===== config.mk =====
export PLATFORM = asap7
export DESIGN_NAME = window_min_max_tracker
export DESIGN_NICKNAME = d
export VERILOG_FILES = /design/src/rtl/window_min_max_tracker_pkg.sv /design/src/rtl/window_min_max_tracker_comparator.sv /design/src/rtl/window_min_max_tracker.sv
export SDC_FILE = /design/constraint.sdc
export NUM_CORES = 1
export LEC_CHECK = 0
export ABC_CLOCK_PERIOD_IN_PS = 290
export BUFFER_PORTS_ARGS = -buffer_cell BUFx4_ASAP7_75t_R
export CAP_MARGIN = 5
export CORE_AREA = 1 1 7.3 7.5
export CORNER = BC
export DETAILED_ROUTE_END_ITERATION = 8
export DIE_AREA = 0 0 8.3 8.5
export GPL_ROUTABILITY_DRIVEN = 0
export PLACE_DENSITY = 0.82
export SETUP_SLACK_MARGIN = 30.0
export SYNTH_ARGS = -nofsm -noshare
export SYNTH_HDL_FRONTEND = slang
export SYNTH_SLANG_ARGS = --single-unit
export TNS_END_PERCENT = 100

===== constraint.sdc =====
# times in ps, capacitances in fF
create_clock -name Clk -period 290 [get_ports Clk]
set_input_delay 0 -clock Clk [delete_from_list [all_inputs] [get_ports Clk]]
set_output_delay 0 -clock Clk [all_outputs]
set_load 3 [all_outputs]

===== src/rtl/window_min_max_tracker_pkg.sv =====
// Shared types and constants for the windowed min/max tracker.
// Holds the FSM encoding, the comparator result bundle and the register-update selector.
package window_min_max_tracker_pkg;

  localparam int DATA_W = 4;

  typedef enum logic [1:0] {
    ST_EMPTY  = 2'd0,
    ST_TRACK  = 2'd1,
    ST_REPORT = 2'd2
  } state_e;

  typedef struct packed {
    logic gt;
    logic lt;
    logic eq;
  } cmp_res_t;

  // Pick the candidate only on a strict win; equality and losses keep the stored value.
  function automatic logic [DATA_W-1:0] select_update(
    input cmp_res_t          res,
    input logic              want_gt,
    input logic [DATA_W-1:0] cand,
    input logic [DATA_W-1:0] cur
  );
    logic [DATA_W-1:0] pick;
    case ({res.gt, res.lt, res.eq})
      3'b100:  pick = want_gt ? cand : cur;
      3'b010:  pick = want_gt ? cur : cand;
      default: pick = cur;
    endcase
    return pick;
  endfunction

endpackage


===== src/rtl/window_min_max_tracker_comparator.sv =====
// Four-bit magnitude comparator with cascade inputs.
// Cascade inputs only decide the outcome when the two operands are equal.
module four_bit_comparator
  import window_min_max_tracker_pkg::*;
(
  input  logic [DATA_W-1:0] a,
  input  logic [DATA_W-1:0] b,
  input  logic              lt_in,
  input  logic              gt_in,
  input  logic              eq_in,
  output cmp_res_t          res
);

  // Magnitude compare, falling back to the cascade inputs on a tie.
  always_comb begin
    res = '{gt: 1'b0, lt: 1'b0, eq: 1'b0};
    if (a > b) begin
      res.gt = 1'b1;
    end else if (a < b) begin
      res.lt = 1'b1;
    end else begin
      res.gt = gt_in;
      res.lt = lt_in;
      res.eq = eq_in;
    end
  end

endmodule


===== src/rtl/window_min_max_tracker.sv =====
// Tracks max/min of a 4-bit sample stream over fixed windows of WINDOW samples
// and hands each window result downstream with a valid/ready handshake.
module window_min_max_tracker
  import window_min_max_tracker_pkg::*;
#(
  parameter int WINDOW = 8,
  parameter int CNT_W  = $clog2(WINDOW + 1)
) (
  input  logic              Clk,
  input  logic              Rst_n,
  input  logic              Clear,
  input  logic              InValid,
  output logic              InReady,
  input  logic [DATA_W-1:0] InData,
  output logic              OutValid,
  input  logic              OutReady,
  output logic [DATA_W-1:0] OutMax,
  output logic [DATA_W-1:0] OutMin,
  output logic [CNT_W-1:0]  OutCount
);

  localparam logic [CNT_W-1:0] WINDOW_C = CNT_W'(WINDOW);
  localparam logic [CNT_W-1:0] ONE_C    = CNT_W'(1);

  state_e            state_r, state_n;
  logic [DATA_W-1:0] max_r, max_n, min_r, min_n;
  logic [CNT_W-1:0]  cnt_r, cnt_n;
  logic              out_valid_r, out_valid_n;
  logic [DATA_W-1:0] out_max_r, out_max_n, out_min_r, out_min_n;
  logic [CNT_W-1:0]  out_count_r, out_count_n;

  cmp_res_t          max_res_s, min_res_s;
  logic [DATA_W-1:0] max_upd_s, min_upd_s;
  logic [CNT_W-1:0]  cnt_upd_s;
  logic              accept_s, seed_s;

  four_bit_comparator cmp_max (
    .a     (InData),
    .b     (max_r),
    .lt_in (1'b0),
    .gt_in (1'b0),
    .eq_in (1'b1),
    .res   (max_res_s)
  );

  four_bit_comparator cmp_min (
    .a     (InData),
    .b     (min_r),
    .lt_in (1'b0),
    .gt_in (1'b0),
    .eq_in (1'b1),
    .res   (min_res_s)
  );

  assign InReady   = (state_r != ST_REPORT) | OutReady;
  assign accept_s  = InValid & InReady;
  assign max_upd_s = select_update(max_res_s, 1'b1, InData, max_r);
  assign min_upd_s = select_update(min_res_s, 1'b0, InData, min_r);
  assign cnt_upd_s = cnt_r + ONE_C;

  assign OutValid = out_valid_r;
  assign OutMax   = out_max_r;
  assign OutMin   = out_min_r;
  assign OutCount = out_count_r;

  // Next-state logic: Clear first, then the per-state window handling, then seeding.
  always_comb begin
    state_n     = state_r;
    max_n       = max_r;
    min_n       = min_r;
    cnt_n       = cnt_r;
    out_valid_n = out_valid_r;
    out_max_n   = out_max_r;
    out_min_n   = out_min_r;
    out_count_n = out_count_r;
    seed_s      = 1'b0;

    if (Clear) begin
      state_n     = ST_EMPTY;
      max_n       = 4'h0;
      min_n       = 4'hF;
      cnt_n       = '0;
      out_valid_n = 1'b0;
      seed_s      = accept_s;
    end else begin
      case (state_r)
        ST_EMPTY: begin
          seed_s = accept_s;
        end
        ST_TRACK: begin
          if (accept_s) begin
            max_n = max_upd_s;
            min_n = min_upd_s;
            cnt_n = cnt_upd_s;
            if (cnt_upd_s == WINDOW_C) begin
              out_max_n   = max_upd_s;
              out_min_n   = min_upd_s;
              out_count_n = cnt_upd_s;
              out_valid_n = 1'b1;
              state_n     = ST_REPORT;
            end else begin
              state_n = ST_TRACK;
            end
          end else begin
            state_n = ST_TRACK;
          end
        end
        ST_REPORT: begin
          if (OutReady) begin
            out_valid_n = 1'b0;
            state_n     = ST_EMPTY;
            max_n       = 4'h0;
            min_n       = 4'hF;
            cnt_n       = '0;
            seed_s      = accept_s;
          end else begin
            state_n = ST_REPORT;
          end
        end
        default: begin
          state_n     = ST_EMPTY;
          max_n       = 4'h0;
          min_n       = 4'hF;
          cnt_n       = '0;
          out_valid_n = 1'b0;
        end
      endcase
    end

    // A seeding sample opens a window; with a one-sample window it is also the result.
    if (seed_s) begin
      max_n = InData;
      min_n = InData;
      cnt_n = ONE_C;
      if (WINDOW_C == ONE_C) begin
        out_max_n   = InData;
        out_min_n   = InData;
        out_count_n = ONE_C;
        out_valid_n = 1'b1;
        state_n     = ST_REPORT;
      end else begin
        state_n = ST_TRACK;
      end
    end else begin
      seed_s = 1'b0;
    end
  end

  // State and output registers.
  always_ff @(posedge Clk or negedge Rst_n) begin
    if (!Rst_n) begin
      state_r     <= ST_EMPTY;
      max_r       <= 4'h0;
      min_r       <= 4'hF;
      cnt_r       <= '0;
      out_valid_r <= 1'b0;
      out_max_r   <= 4'h0;
      out_min_r   <= 4'h0;
      out_count_r <= '0;
    end else begin
      state_r     <= state_n;
      max_r       <= max_n;
      min_r       <= min_n;
      cnt_r       <= cnt_n;
      out_valid_r <= out_valid_n;
      out_max_r   <= out_max_n;
      out_min_r   <= out_min_n;
      out_count_r <= out_count_n;
    end
  end

endmodule


==> impl_metrics.csv, run 1 <==
group,metric,value,unit
cts,clk_pin_slew,31,ps
critical_path,end_kind,"flop",
timing,rsz0062_at_grt,"false",
placed_design,hpwl,301.9,um
timing,slew_viol_final,0,
synthesis,netlist.area_leader.share,45.09,%
critical_path,worstSetupStartpointType,"flop",
timing,period_share,71.47,%
critical_path,reg2reg_to,"OutMax[2]",
cts,cts-buffers-inserted,3,
synthesis,synth.most_common_cell,"INVx1",
synthesis,synth_area,22.70,um^2
synthesis,synth_cell_types,32,
critical_path,cp.arrival,242,ps
drt,drtAntennaViolNets,0,
floorplan,die_area,70.55,um^2
cts,insertion_delay,36,ps
run,maxCapViolCount,0,
synthesis,synth_top_cell_by_area,"DFFASRHQNx1",
critical_path,crit_required,325,ps
critical_path,r2r_start,"state_r[0]",
floorplan,die_w,8.300,um
pwr,power,0.0002996,W
floorplan,top_level_ports,23,
synthesis,async_flop_share,100.0,%
drt,drc,0,
synthesis,synth_top_cells_by_count,"INVx1 (31), DFFASRHQNx1 (27), OR3x1 (14), AO21x1 (13), OA21x2 (11)",
layout,area_growth,23.51,%
pwr,powerDensity,10690,mW/mm^2
min_path,min_path_cells,4,
timing,worstMarginPinSlew,88.99,ps
timing,final_hold_viol_count,0,
layout,fin_nets,235,
synthesis,yosys_warnings,1,
critical_path,r2r_setup_slack,83,ps
timing,fmax,4825,MHz
floorplan,initial_core_util,58.36,%
min_path,hold_end,"max_r[3]",
floorplan,die_h,8.500,um
timing,setup_ws,82.73,ps
cts,cts_setup_buffers,0,
layout,antenna_cells,0,
floorplan,fp-row-count,23,
drt,drt-initial-drc-count,27,
timing,finalSetupTns,0,ps
timing,setup_violations,0,
cts,cts_resized,0,
global_route,grt_pass1_vias,1590,
timing,post-route-min-period,207.3,ps
drt,routed_via_density,6.177,
synthesis,ys.flop_type,"DFFASRHQNx1",
critical_path,worstSetupPathType,"reg2reg",
timing,finClkSkew,2.896,ps
drt,drt-total-wl,393,um
cts,cts_sinks,27,
global_route,grt_use_total,7.329,%
synthesis,synthCells,164,
global_route,grt_pass1_wl,672,um
outcome,status,"finished, final reports clean",
placed_design,portBuffers,22,
cts,h-tree-depth,1,
cts,clk_path_buf_depth,2,
global_route,grt_remaining_overflow,0,
floorplan,core_area,38.90,um^2
synthesis,yosysSeqAreaShare,45.09,%
drt,dr_total_vias,1674,
critical_path,cp_max_fo,16,
cts,cts_tree,"done",
synthesis,ys_ff_latch,27,
min_path,hold_path.class,"in2reg",
placed_design,place_ws,87.44,ps
synthesis,avgSynthCellArea,0.1384,um^2
layout,drive_gt1_share,33.78,%
drt,dr.pass1.iters,3,
pwr,leakage,14.07,nW
timing,slew_headroom,72.19,%
min_path,worstHoldStart,"InData[3]",
critical_path,worstRegToRegCells,5,
placed_design,placedCellCount,251,
drt,wire_per_inst,1.450,um
cts,cts_root_buffer,"BUFx2",
synthesis,synth_area_leaders,"DFFASRHQNx1 (45%), INVx1 (6.0%), OR3x1 (5.4%)",
layout,instances_no_fill,271,
pwr,peakVddDrop,3.826,mV
global_route,grt_max_degree,28,
state kept, by name, indices dropped and copies added, names as in the netlist:
signal and count:
cnt_r 4, OutCount 4, OutValid 1, min_r 4
state_r 2, OutMax 4, OutMin 4, max_r 4
timing repair:
action	4_1_cts	5_1_grt
hold buffers	16	0
endpoints found under the hold margin	41	0
setup endpoints to repair	0	0
logic make-up (layout without fill, tap and decap cells):
family | after synthesis | in the layout | share of synthesized area [%]
fa+ha+maj | 1 | 1 | 0.5780
buf+inv | 38 | 73 | 9.698
compound gates | 48 | 48 | 23.64
other cells | 1 | 27 | 0.1927
simple gates | 49 | 49 | 20.81
flops | 27 | 27 | 45.09
per-stage QoR:
| stage | hold WS [ps] | cell area [um^2] | util [%] |
|---|---|---|---|
| finish | 8.814 | 28.04 | 72.08 |
| global route | 8.384 | 28.04 | 72.08 |
| CTS | 8.128 | 28.04 | 72.08 |
| detailed placement | 9.952 | 26.58 | 68.33 |
| global placement | 10.02 | 26.58 | 68.33 |
| floorplan | -25.79 | 23.84 | - |
placed cells by master (no fill, tap or decap), types with 2 or more instances in the layout:
| cell | count |
|---|---|
| OR2x2 | 2 |
| AOI21x1 | 3 |
| TIEHIx1 | 27 |
| BUFx2 | 20 |
| NAND2x1 | 7 |
| OA22x2 | 2 |
| AND4x2 | 3 |
| AOI22x1 | 2 |
| NAND2x2 | 2 |
| OR3x1 | 14 |
| OR4x1 | 3 |
| NOR2x1 | 6 |
| OA211x2 | 3 |
| OR3x2 | 3 |
| OAI21x1 | 5 |
| OA21x2 | 11 |
| AND2x2 | 5 |
| AO221x1 | 3 |
| AO21x1 | 13 |
| AO32x1 | 3 |
| BUFx4 | 22 |
| INVx1 | 31 |
| DFFASRHQNx1 | 27 |
layout make-up:
cell class,count,area (um^2)
fill,191,10.86
sequential,27,10.24
multi-input combinational,98,10.22
timing repair buffer,38,3.412
inverter,31,1.356
tap,46,1.341
tie,27,1.181
clock buffer,4,0.2916
worst max-delay path, stage by stage (launching register included):
cell	delay, ps
DFFASRHQNx1	53
INVx1	18
AND3x1	51
NAND2x2	27
OR3x2	28
OA211x2	25
power breakdown:
| part | total (W) | leakage, nW | internal (W) | switching (W) |
|---|---|---|---|---|
| clock network | 0.0000586 | 0.174 | 0.0000186 | 0.0000400 |
| logic | 0.000106 | 11.0 | 0.0000505 | 0.0000551 |
| registers | 0.000135 | 2.92 | 0.000118 | 0.0000169 |
worst max-delay path by stage:
stage,to,cells past startpoint,startpoint,slack [ps]
floorplan,OutMin[3],6,cnt_r[0],112
global placement,OutMax[1],5,state_r[0],91
detailed placement,OutMax[2],5,state_r[0],87
CTS,OutMax[2],5,state_r[0],84
global route,OutValid,6,state_r[0],75
finish,OutMax[2],5,state_r[0],83
routing by layer:
metal | wire (um) | GRT usage [%] | share of wire, %
M2 | 132 | 15.75 | 34
M3 | 210 | 16.42 | 53
M4 | 39 | 1.429 | 9.9
M5 | 10 | 1.858 | 2.5
M6 | 0 | 0 | 0
M7 | 0 | 0 | 0
(Power assumes the default switching activity.)
==> run 2: changes to the inputs <==
--- a/config.mk
+++ b/config.mk
@@ -5,15 +5,16 @@
 export SDC_FILE = /design/constraint.sdc
 export NUM_CORES = 1
 export LEC_CHECK = 0
-export ABC_CLOCK_PERIOD_IN_PS = 290
+export ABC_AREA = 1
+export ABC_CLOCK_PERIOD_IN_PS = 180
 export BUFFER_PORTS_ARGS = -buffer_cell BUFx4_ASAP7_75t_R
 export CAP_MARGIN = 5
-export CORE_AREA = 1 1 7.3 7.5
+export CORE_AREA = 1 1 8.2 8.4
 export CORNER = BC
 export DETAILED_ROUTE_END_ITERATION = 8
-export DIE_AREA = 0 0 8.3 8.5
+export DIE_AREA = 0 0 9.2 9.4
 export GPL_ROUTABILITY_DRIVEN = 0
-export PLACE_DENSITY = 0.82
+export PLACE_DENSITY = 0.76
 export SETUP_SLACK_MARGIN = 30.0
 export SYNTH_ARGS = -nofsm -noshare
 export SYNTH_HDL_FRONTEND = slang
==> constraint.sdc (replaced) <==
# times in ps, capacitances in fF
create_clock -name Clk -period 180 [get_ports Clk]
set_input_delay 0 -clock Clk [delete_from_list [all_inputs] [get_ports Clk]]
set_output_delay 0 -clock Clk [all_outputs]
set_load 3 [all_outputs]
==> run 2 against run 1 <==
Against the previous run: the run now ends with negative setup slack unresolved; final area rose by 26%; setup slack got worse by 93 ps; clock skew grew 1.0 ps; clock power up 120%; via count grew 7.7%; first-iteration DRC count fell by 48%; non-clock buffer count up 17; global-route usage fell by 0.66 points; sequential share of layout area is 7.6 points lower; hold slack got worse by 7.4 ps; wire length up 8.7%.
==> impl_metrics.csv, run 2 <==
group,metric,value,unit
placed_design,hpwl,350.8,um
critical_path,cp_max_fo,7,
synthesis,yosysSeqAreaShare,39.07,%
pwr,comb_power_share,43.1,%
global_route,grt_pass1_wl,749,um
cts,h-tree-depth,1,
synthesis,ys_ff_latch,27,
min_path,min_path_cells,5,
critical_path,cp.arrival,215,ps
drt,route.m3.wl,228,um
timing,worstMarginPinSlew,91.58,ps
timing,final_hold_viol_count,0,
synthesis,avgSynthCellArea,0.1351,um^2
timing,rsz0062_at_grt,"true",
pwr,switching_share,39.15,%
min_path,hold_path.class,"in2reg",
synthesis,ys.flop_type,"DFFASRHQNx1",
layout,drive_gt1_share,32.97,%
cts,clk_pin_slew,34,ps
synthesis,synth_top_cell_by_area,"DFFASRHQNx1",
global_route,grt_use_total,6.667,%
timing,finClkSkew,3.898,ps
cts,cts_tree,"done",
timing,slew_viol_final,0,
critical_path,crit_required,204,ps
cts,clk_path_buf_depth,2,
drt,drtAntennaViolNets,0,
drt,drc,0,
timing,setup_ws,-10.13,ps
global_route,grt_pass1_vias,1741,
floorplan,top_level_ports,23,
layout,fin_nets,286,
pwr,seqPwrFrac,37.2,%
outcome,violations,"negative setup slack",
critical_path,worstRegToRegCells,7,
drt,m4_length,28,um
synthesis,synth_top_cells_by_count,"INVx1 (29), OAI21x1 (28), DFFASRHQNx1 (27), NOR2x1 (27), NAND2x1 (21)",
critical_path,end_kind,"flop",
pwr,leakage,22.07,nW
synthesis,netlist.area_leader.share,39.07,%
pwr,p_int,0.0004005,W
synthesis,synth_cell_types,24,
cts,cts_root_buffer,"BUFx2",
timing,fmax,5259,MHz
pwr,p_clk_share,19.7,%
synthesis,synth_area,26.20,um^2
floorplan,die_h,9.400,um
timing,slew_headroom,71.38,%
drt,m2_length,157,um
synthesis,synth.most_common_cell,"INVx1",
critical_path,worstSetupPathType,"reg2reg",
placed_design,place_ws,-6.301,ps
timing,period_share,105.6,%
layout,antenna_cells,0,
floorplan,core_area,51.96,um^2
timing,whs,1.444,ps
cts,insertion_delay,38,ps
outcome,status,"finished, violations left",
pwr,peakVddDrop,4.579,mV
placed_design,portBuffers,22,
drt,routed_via_density,5.464,
drt,dr_total_vias,1803,
run,maxCapViolCount,0,
floorplan,die_area,86.48,um^2
synthesis,async_flop_share,100.0,%
floorplan,fp-row-count,27,
drt,drt-initial-drc-count,14,
cts,cts_sinks,27,
synthesis,synth_area_leaders,"DFFASRHQNx1 (39%), OAI21x1 (12%), NOR2x1 (9.0%)",
pwr,switchingPower,0.0002577,W
layout,area_growth,35.12,%
synthesis,synthCells,194,
cts,cts-buffers-inserted,3,
global_route,grt_max_degree,28,
drt,drt-total-wl,427,um
critical_path,worstSetupStartpointType,"flop",
global_route,grt_remaining_overflow,0,
timing,setup_violations,17,
timing,post-route-min-period,190.1,ps
drt,dr.pass1.iters,2,
pwr,powerDensity,18590,mW/mm^2
drt,wire_per_inst,1.294,um
floorplan,initial_core_util,50.42,%
floorplan,die_w,9.200,um
synthesis,yosys_warnings,1,
layout,layout_common_cells,"INVx1 (28), OAI21x1 (28), DFFASRHQNx1 (27), TIEHIx1 (27), NOR2x1 (22)",
run 2: cell types whose count changed after synthesis, moves of 9 or more:
| cell | delta |
|---|---|
| OA21x2 | -9 |
| NOR2x1 | +21 |
| NAND2x1 | +14 |
| OAI21x1 | +23 |
| AOI21x1 | +10 |
| OR3x1 | -13 |
run 2: final timing paths:
path	slack [ps]	from	end
worst max-delay path	-10	state_r[0]	min_r[1]
worst min-delay path	1	Clear	OutValid
worst max register to register	-10	state_r[0]	min_r[1]
worst min register to register	39	OutCount[3]	OutCount[3]
max in group asynchronous	124	Rst_n	min_r[1]
min in group asynchronous	9	Rst_n	OutCount[1]
run 2: worst max-delay path, cell delays in order (launching register included):
cell and delay, ps:
DFFASRHQNx1 61, NAND2x1 22, OAI21x1 21, NAND2x2 15, NAND2x2 13, BUFx6f 18, AND2x4 16, AOI21x1 8
run 2: per-layer routing:
layer  GRT usage (%)  vias up  part of all wire (%)
M4             1.723       13                   6.6
M5             1.941        0                   2.6
M6                 0        0                     0
M7                 0        -                     0
M2             13.64      978                    37
M3             14.88       61                    53
M1                 -      751                     -
run 2: timing repair:
item | in CTS | in global routing
setup endpoints to repair | 27 | 28
resized for setup | 15 | 6
hold buffers | 5 | 0
hold endpoints to repair | 30 | 0
setup buffers | 6 | 1
gates cloned | 1 | 0
pin swaps | 6 | 5
run 2: layout make-up:
class / instances / area [um^2]
Timing Repair Buffer: 55 / 5.657
Inverter: 31 / 1.443
Tap cell: 54 / 1.575
Clock buffer: 4 / 0.4520
Tie cell: 27 / 1.181
Multi-Input combinational cell: 132 / 14.86
Sequential cell: 27 / 10.24
Fill cell: 269 / 16.56
run 2: logic make-up (layout without fill, tap and decap cells):
family	count (synthesis)	in the layout	share of synthesized area, %
DFF	27	27	39.07
AOI/OAI and AO/OA	53	53	23.37
and+or+nand+nor	77	77	29.22
buffers and inverters	34	90	6.956
xor gates and xnor gates	2	2	1.224
other	1	27	0.1669
run 2: per-stage QoR:
| stage | total power [W] | util [%] | std cells | TNS (ps) | instance area, um^2 |
|---|---|---|---|---|---|
| after floorplan | 0.0004477 | - | 220 | -26.69 | 27.47 |
| after global placement | 0.0005143 | 63.24 | 313 | -8.562 | 32.86 |
| after detailed placement | 0.0005160 | 63.24 | 313 | -32.43 | 32.86 |
| after CTS | 0.0006554 | 67.26 | 329 | -88.57 | 34.95 |
| after global routing | 0.0006801 | 68.13 | 330 | -217.0 | 35.40 |
| final | 0.0006583 | 68.13 | 330 | -93.41 | 35.40 |
run 2: power groups by stage:
stage               sequential, W  combinational (W)  clock (W)
global route             0.000247           0.000297   0.000137
global placement         0.000249           0.000266          0
floorplan                0.000253           0.000195          0
CTS                      0.000244           0.000280   0.000131
detailed placement       0.000249           0.000267          0
finish                   0.000245           0.000284   0.000130
==> run 3: changes to the inputs <==
--- a/config.mk
+++ b/config.mk
@@ -16,6 +16,7 @@
 export GPL_ROUTABILITY_DRIVEN = 0
 export PLACE_DENSITY = 0.76
 export SETUP_SLACK_MARGIN = 30.0
+export SKIP_LAST_GASP = 1
 export SYNTH_ARGS = -nofsm -noshare
 export SYNTH_HDL_FRONTEND = slang
 export SYNTH_SLANG_ARGS = --single-unit
==> run 3 against run 2 <==
Against the previous run: the run still ends with negative setup slack unresolved; die area stayed put; utilization is 0.45 points lower; sequential power hardly changed; via count is 0.72% lower; clock power hardly changed; global-route usage is 0.050 points lower; fmax is 0.12% higher; cell count stayed put; wire length is 0.70% lower; non-clock buffer count stayed put; first-iteration DRC count stayed put; clock skew is 0.17 ps lower; largest cell class unchanged.
==> impl_metrics.csv, run 3 (same netlist as run 2, synthesis figures left out) <==
group,metric,value,unit
timing,setup_violations,15,
layout,register_area,10.24,um^2
critical_path,cp_max_fo,7,
outcome,violations,"negative setup slack",
timing,slew_viol_final,0,
drt,drc,0,
pwr,powerDensity,18610,mW/mm^2
global_route,grt_pass1_vias,1738,
critical_path,crit_required,205,ps
cts,cts_root_buffer,"BUFx2",
pwr,peakVddDrop,4.620,mV
cts,clk_path_buf_depth,2,
timing,period_share,105.5,%
timing,final_hold_viol_count,0,
run,maxCapViolCount,0,
floorplan,top_level_ports,23,
pwr,power,0.0006545,W
cts,h-tree-depth,1,
layout,antenna_cells,0,
cts,cts_sinks,27,
critical_path,slowest_stage,"DFFASRHQNx1",
floorplan,fp-row-count,27,
layout,multi_input_comb_area,14.62,um^2
drt,wire_per_inst,1.285,um
drt,drt-total-wl,424,um
critical_path,cp.arrival,215,ps
layout,drive_gt1_share,32.61,%
cts,insertion_delay,38,ps
placed_design,placedCellCount,313,
critical_path,r2r_start,"state_r[0]",
critical_path,crit_path_max_incr_delay,61,ps
timing,rsz0062_at_grt,"true",
cts,cts-buffers-inserted,3,
layout,area_growth,34.23,%
timing,finClkSkew,3.729,ps
layout,final_util,67.68,%
timing,setup_ws,-9.912,ps
global_route,grt_use_total,6.617,%
critical_path,path_common_cell,"NAND2x2",
critical_path,crit_start,"state_r[0]",
layout,instances_no_fill,330,
timing,worstMarginPinSlew,91.27,ps
drt,drt-initial-drc-count,14,
floorplan,die_w,9.200,um
timing,post-route-min-period,189.9,ps
drt,routed_via_density,5.424,
placed_design,hpwl,350.8,um
critical_path,worstSetupPathType,"reg2reg",
timing,fmax,5266,MHz
timing,slew_headroom,71.48,%
floorplan,die_area,86.48,um^2
cts,clk_pin_slew,35,ps
floorplan,die_h,9.400,um
timing,finalSetupTns,-86.84,ps
min_path,worstHoldStart,"Clear",
global_route,grt_pass1_wl,744,um
layout,fin_nets,286,
placed_design,placedInstanceArea,32.86,um^2
outcome,status,"finished, violations left",
drt,drtAntennaViolNets,0,
layout,fin_area,35.17,um^2
layout,layout_common_cells,"INVx1 (28), OAI21x1 (28), DFFASRHQNx1 (27), TIEHIx1 (27), NOR2x1 (22)",
pwr,leakage,21.76,nW
layout,fillers,270,
drt,dr.pass1.iters,2,
critical_path,end_kind,"flop",
floorplan,core_area,51.96,um^2
global_route,grt_max_degree,28,
min_path,hold_path.class,"in2reg",
placed_design,portBuffers,22,
floorplan,initial_core_util,50.42,%
critical_path,worstSetupStartpointType,"flop",
drt,dr_total_vias,1790,
critical_path,cp_cell_sequence,"NAND2x1 -> OAI21x1 -> NAND2x2 -> NAND2x2 -> BUFx6f -> AND2x2 -> AOI21x1",
cts,cts_tree,"done",
global_route,grt_remaining_overflow,0,
## run 3: worst paths after layout
kind | to | slack, ps | cells after the start
worst max-delay path | min_r[1] | -10 | 7
worst min-delay path | OutValid | 0.5 | 5
worst max register to register | min_r[1] | -10 | 7
worst min register to register | OutCount[3] | 39 | 1
max in group asynchronous | min_r[1] | 125 | 4
min in group asynchronous | OutCount[1] | 9 | 4
## run 3: layer usage
layer | GRT usage (%) | vias to the layer above | wire length (um)
M3 | 14.69 | 52 | 227
M6 | 0 | 0 | 0
M4 | 1.723 | 13 | 22
M1 | - | 751 | -
M7 | 0 | - | 0
M2 | 13.60 | 974 | 162
M5 | 1.941 | 0 | 11
## run 3: worst max-delay path, delay by kind of cell, from the launching register on
family / cells / cell delay [ps]
compound gates: 2 / 30
flops: 1 / 61
simple gates: 4 / 66
buf+inv: 1 / 18
## run 3: report_power, final
group | leakage [nW] | internal, W | switching (W)
clock | 0.359 | 0.0000610 | 0.0000700
sequential | 3.23 | 0.000216 | 0.0000276
combinational | 18.2 | 0.000121 | 0.000159
## run 3: stage by stage
| step | hold WS [ps] | setup slack, ps |
|---|---|---|
| floorplan | -25.79 | -5.731 |
| global placement | 10.31 | -2.219 |
| detailed placement | 10.08 | -6.301 |
| CTS | 1.804 | -10.07 |
| global route | 0.8443 | -16.90 |
| finish | 0.4778 | -9.912 |
## run 3: area by class of cell
class                      count  area share [%]
multi-input combinational    132           41.58
sequential                    27           29.10
tap                           54           4.478
clock buffer                   4           1.285
inverter                      31           4.104
tie                           27           3.358
timing repair buffer          55           16.09
## run 3: what timing repair did
action / CTS / global route
hold buffers: 5 / 0
resized for setup: 12 / 5
cloned: 1 / 0
endpoints found under the setup margin: 27 / 28
setup buffers: 6 / 1
pin swaps: 5 / 5
endpoints found under the hold margin: 30 / 0
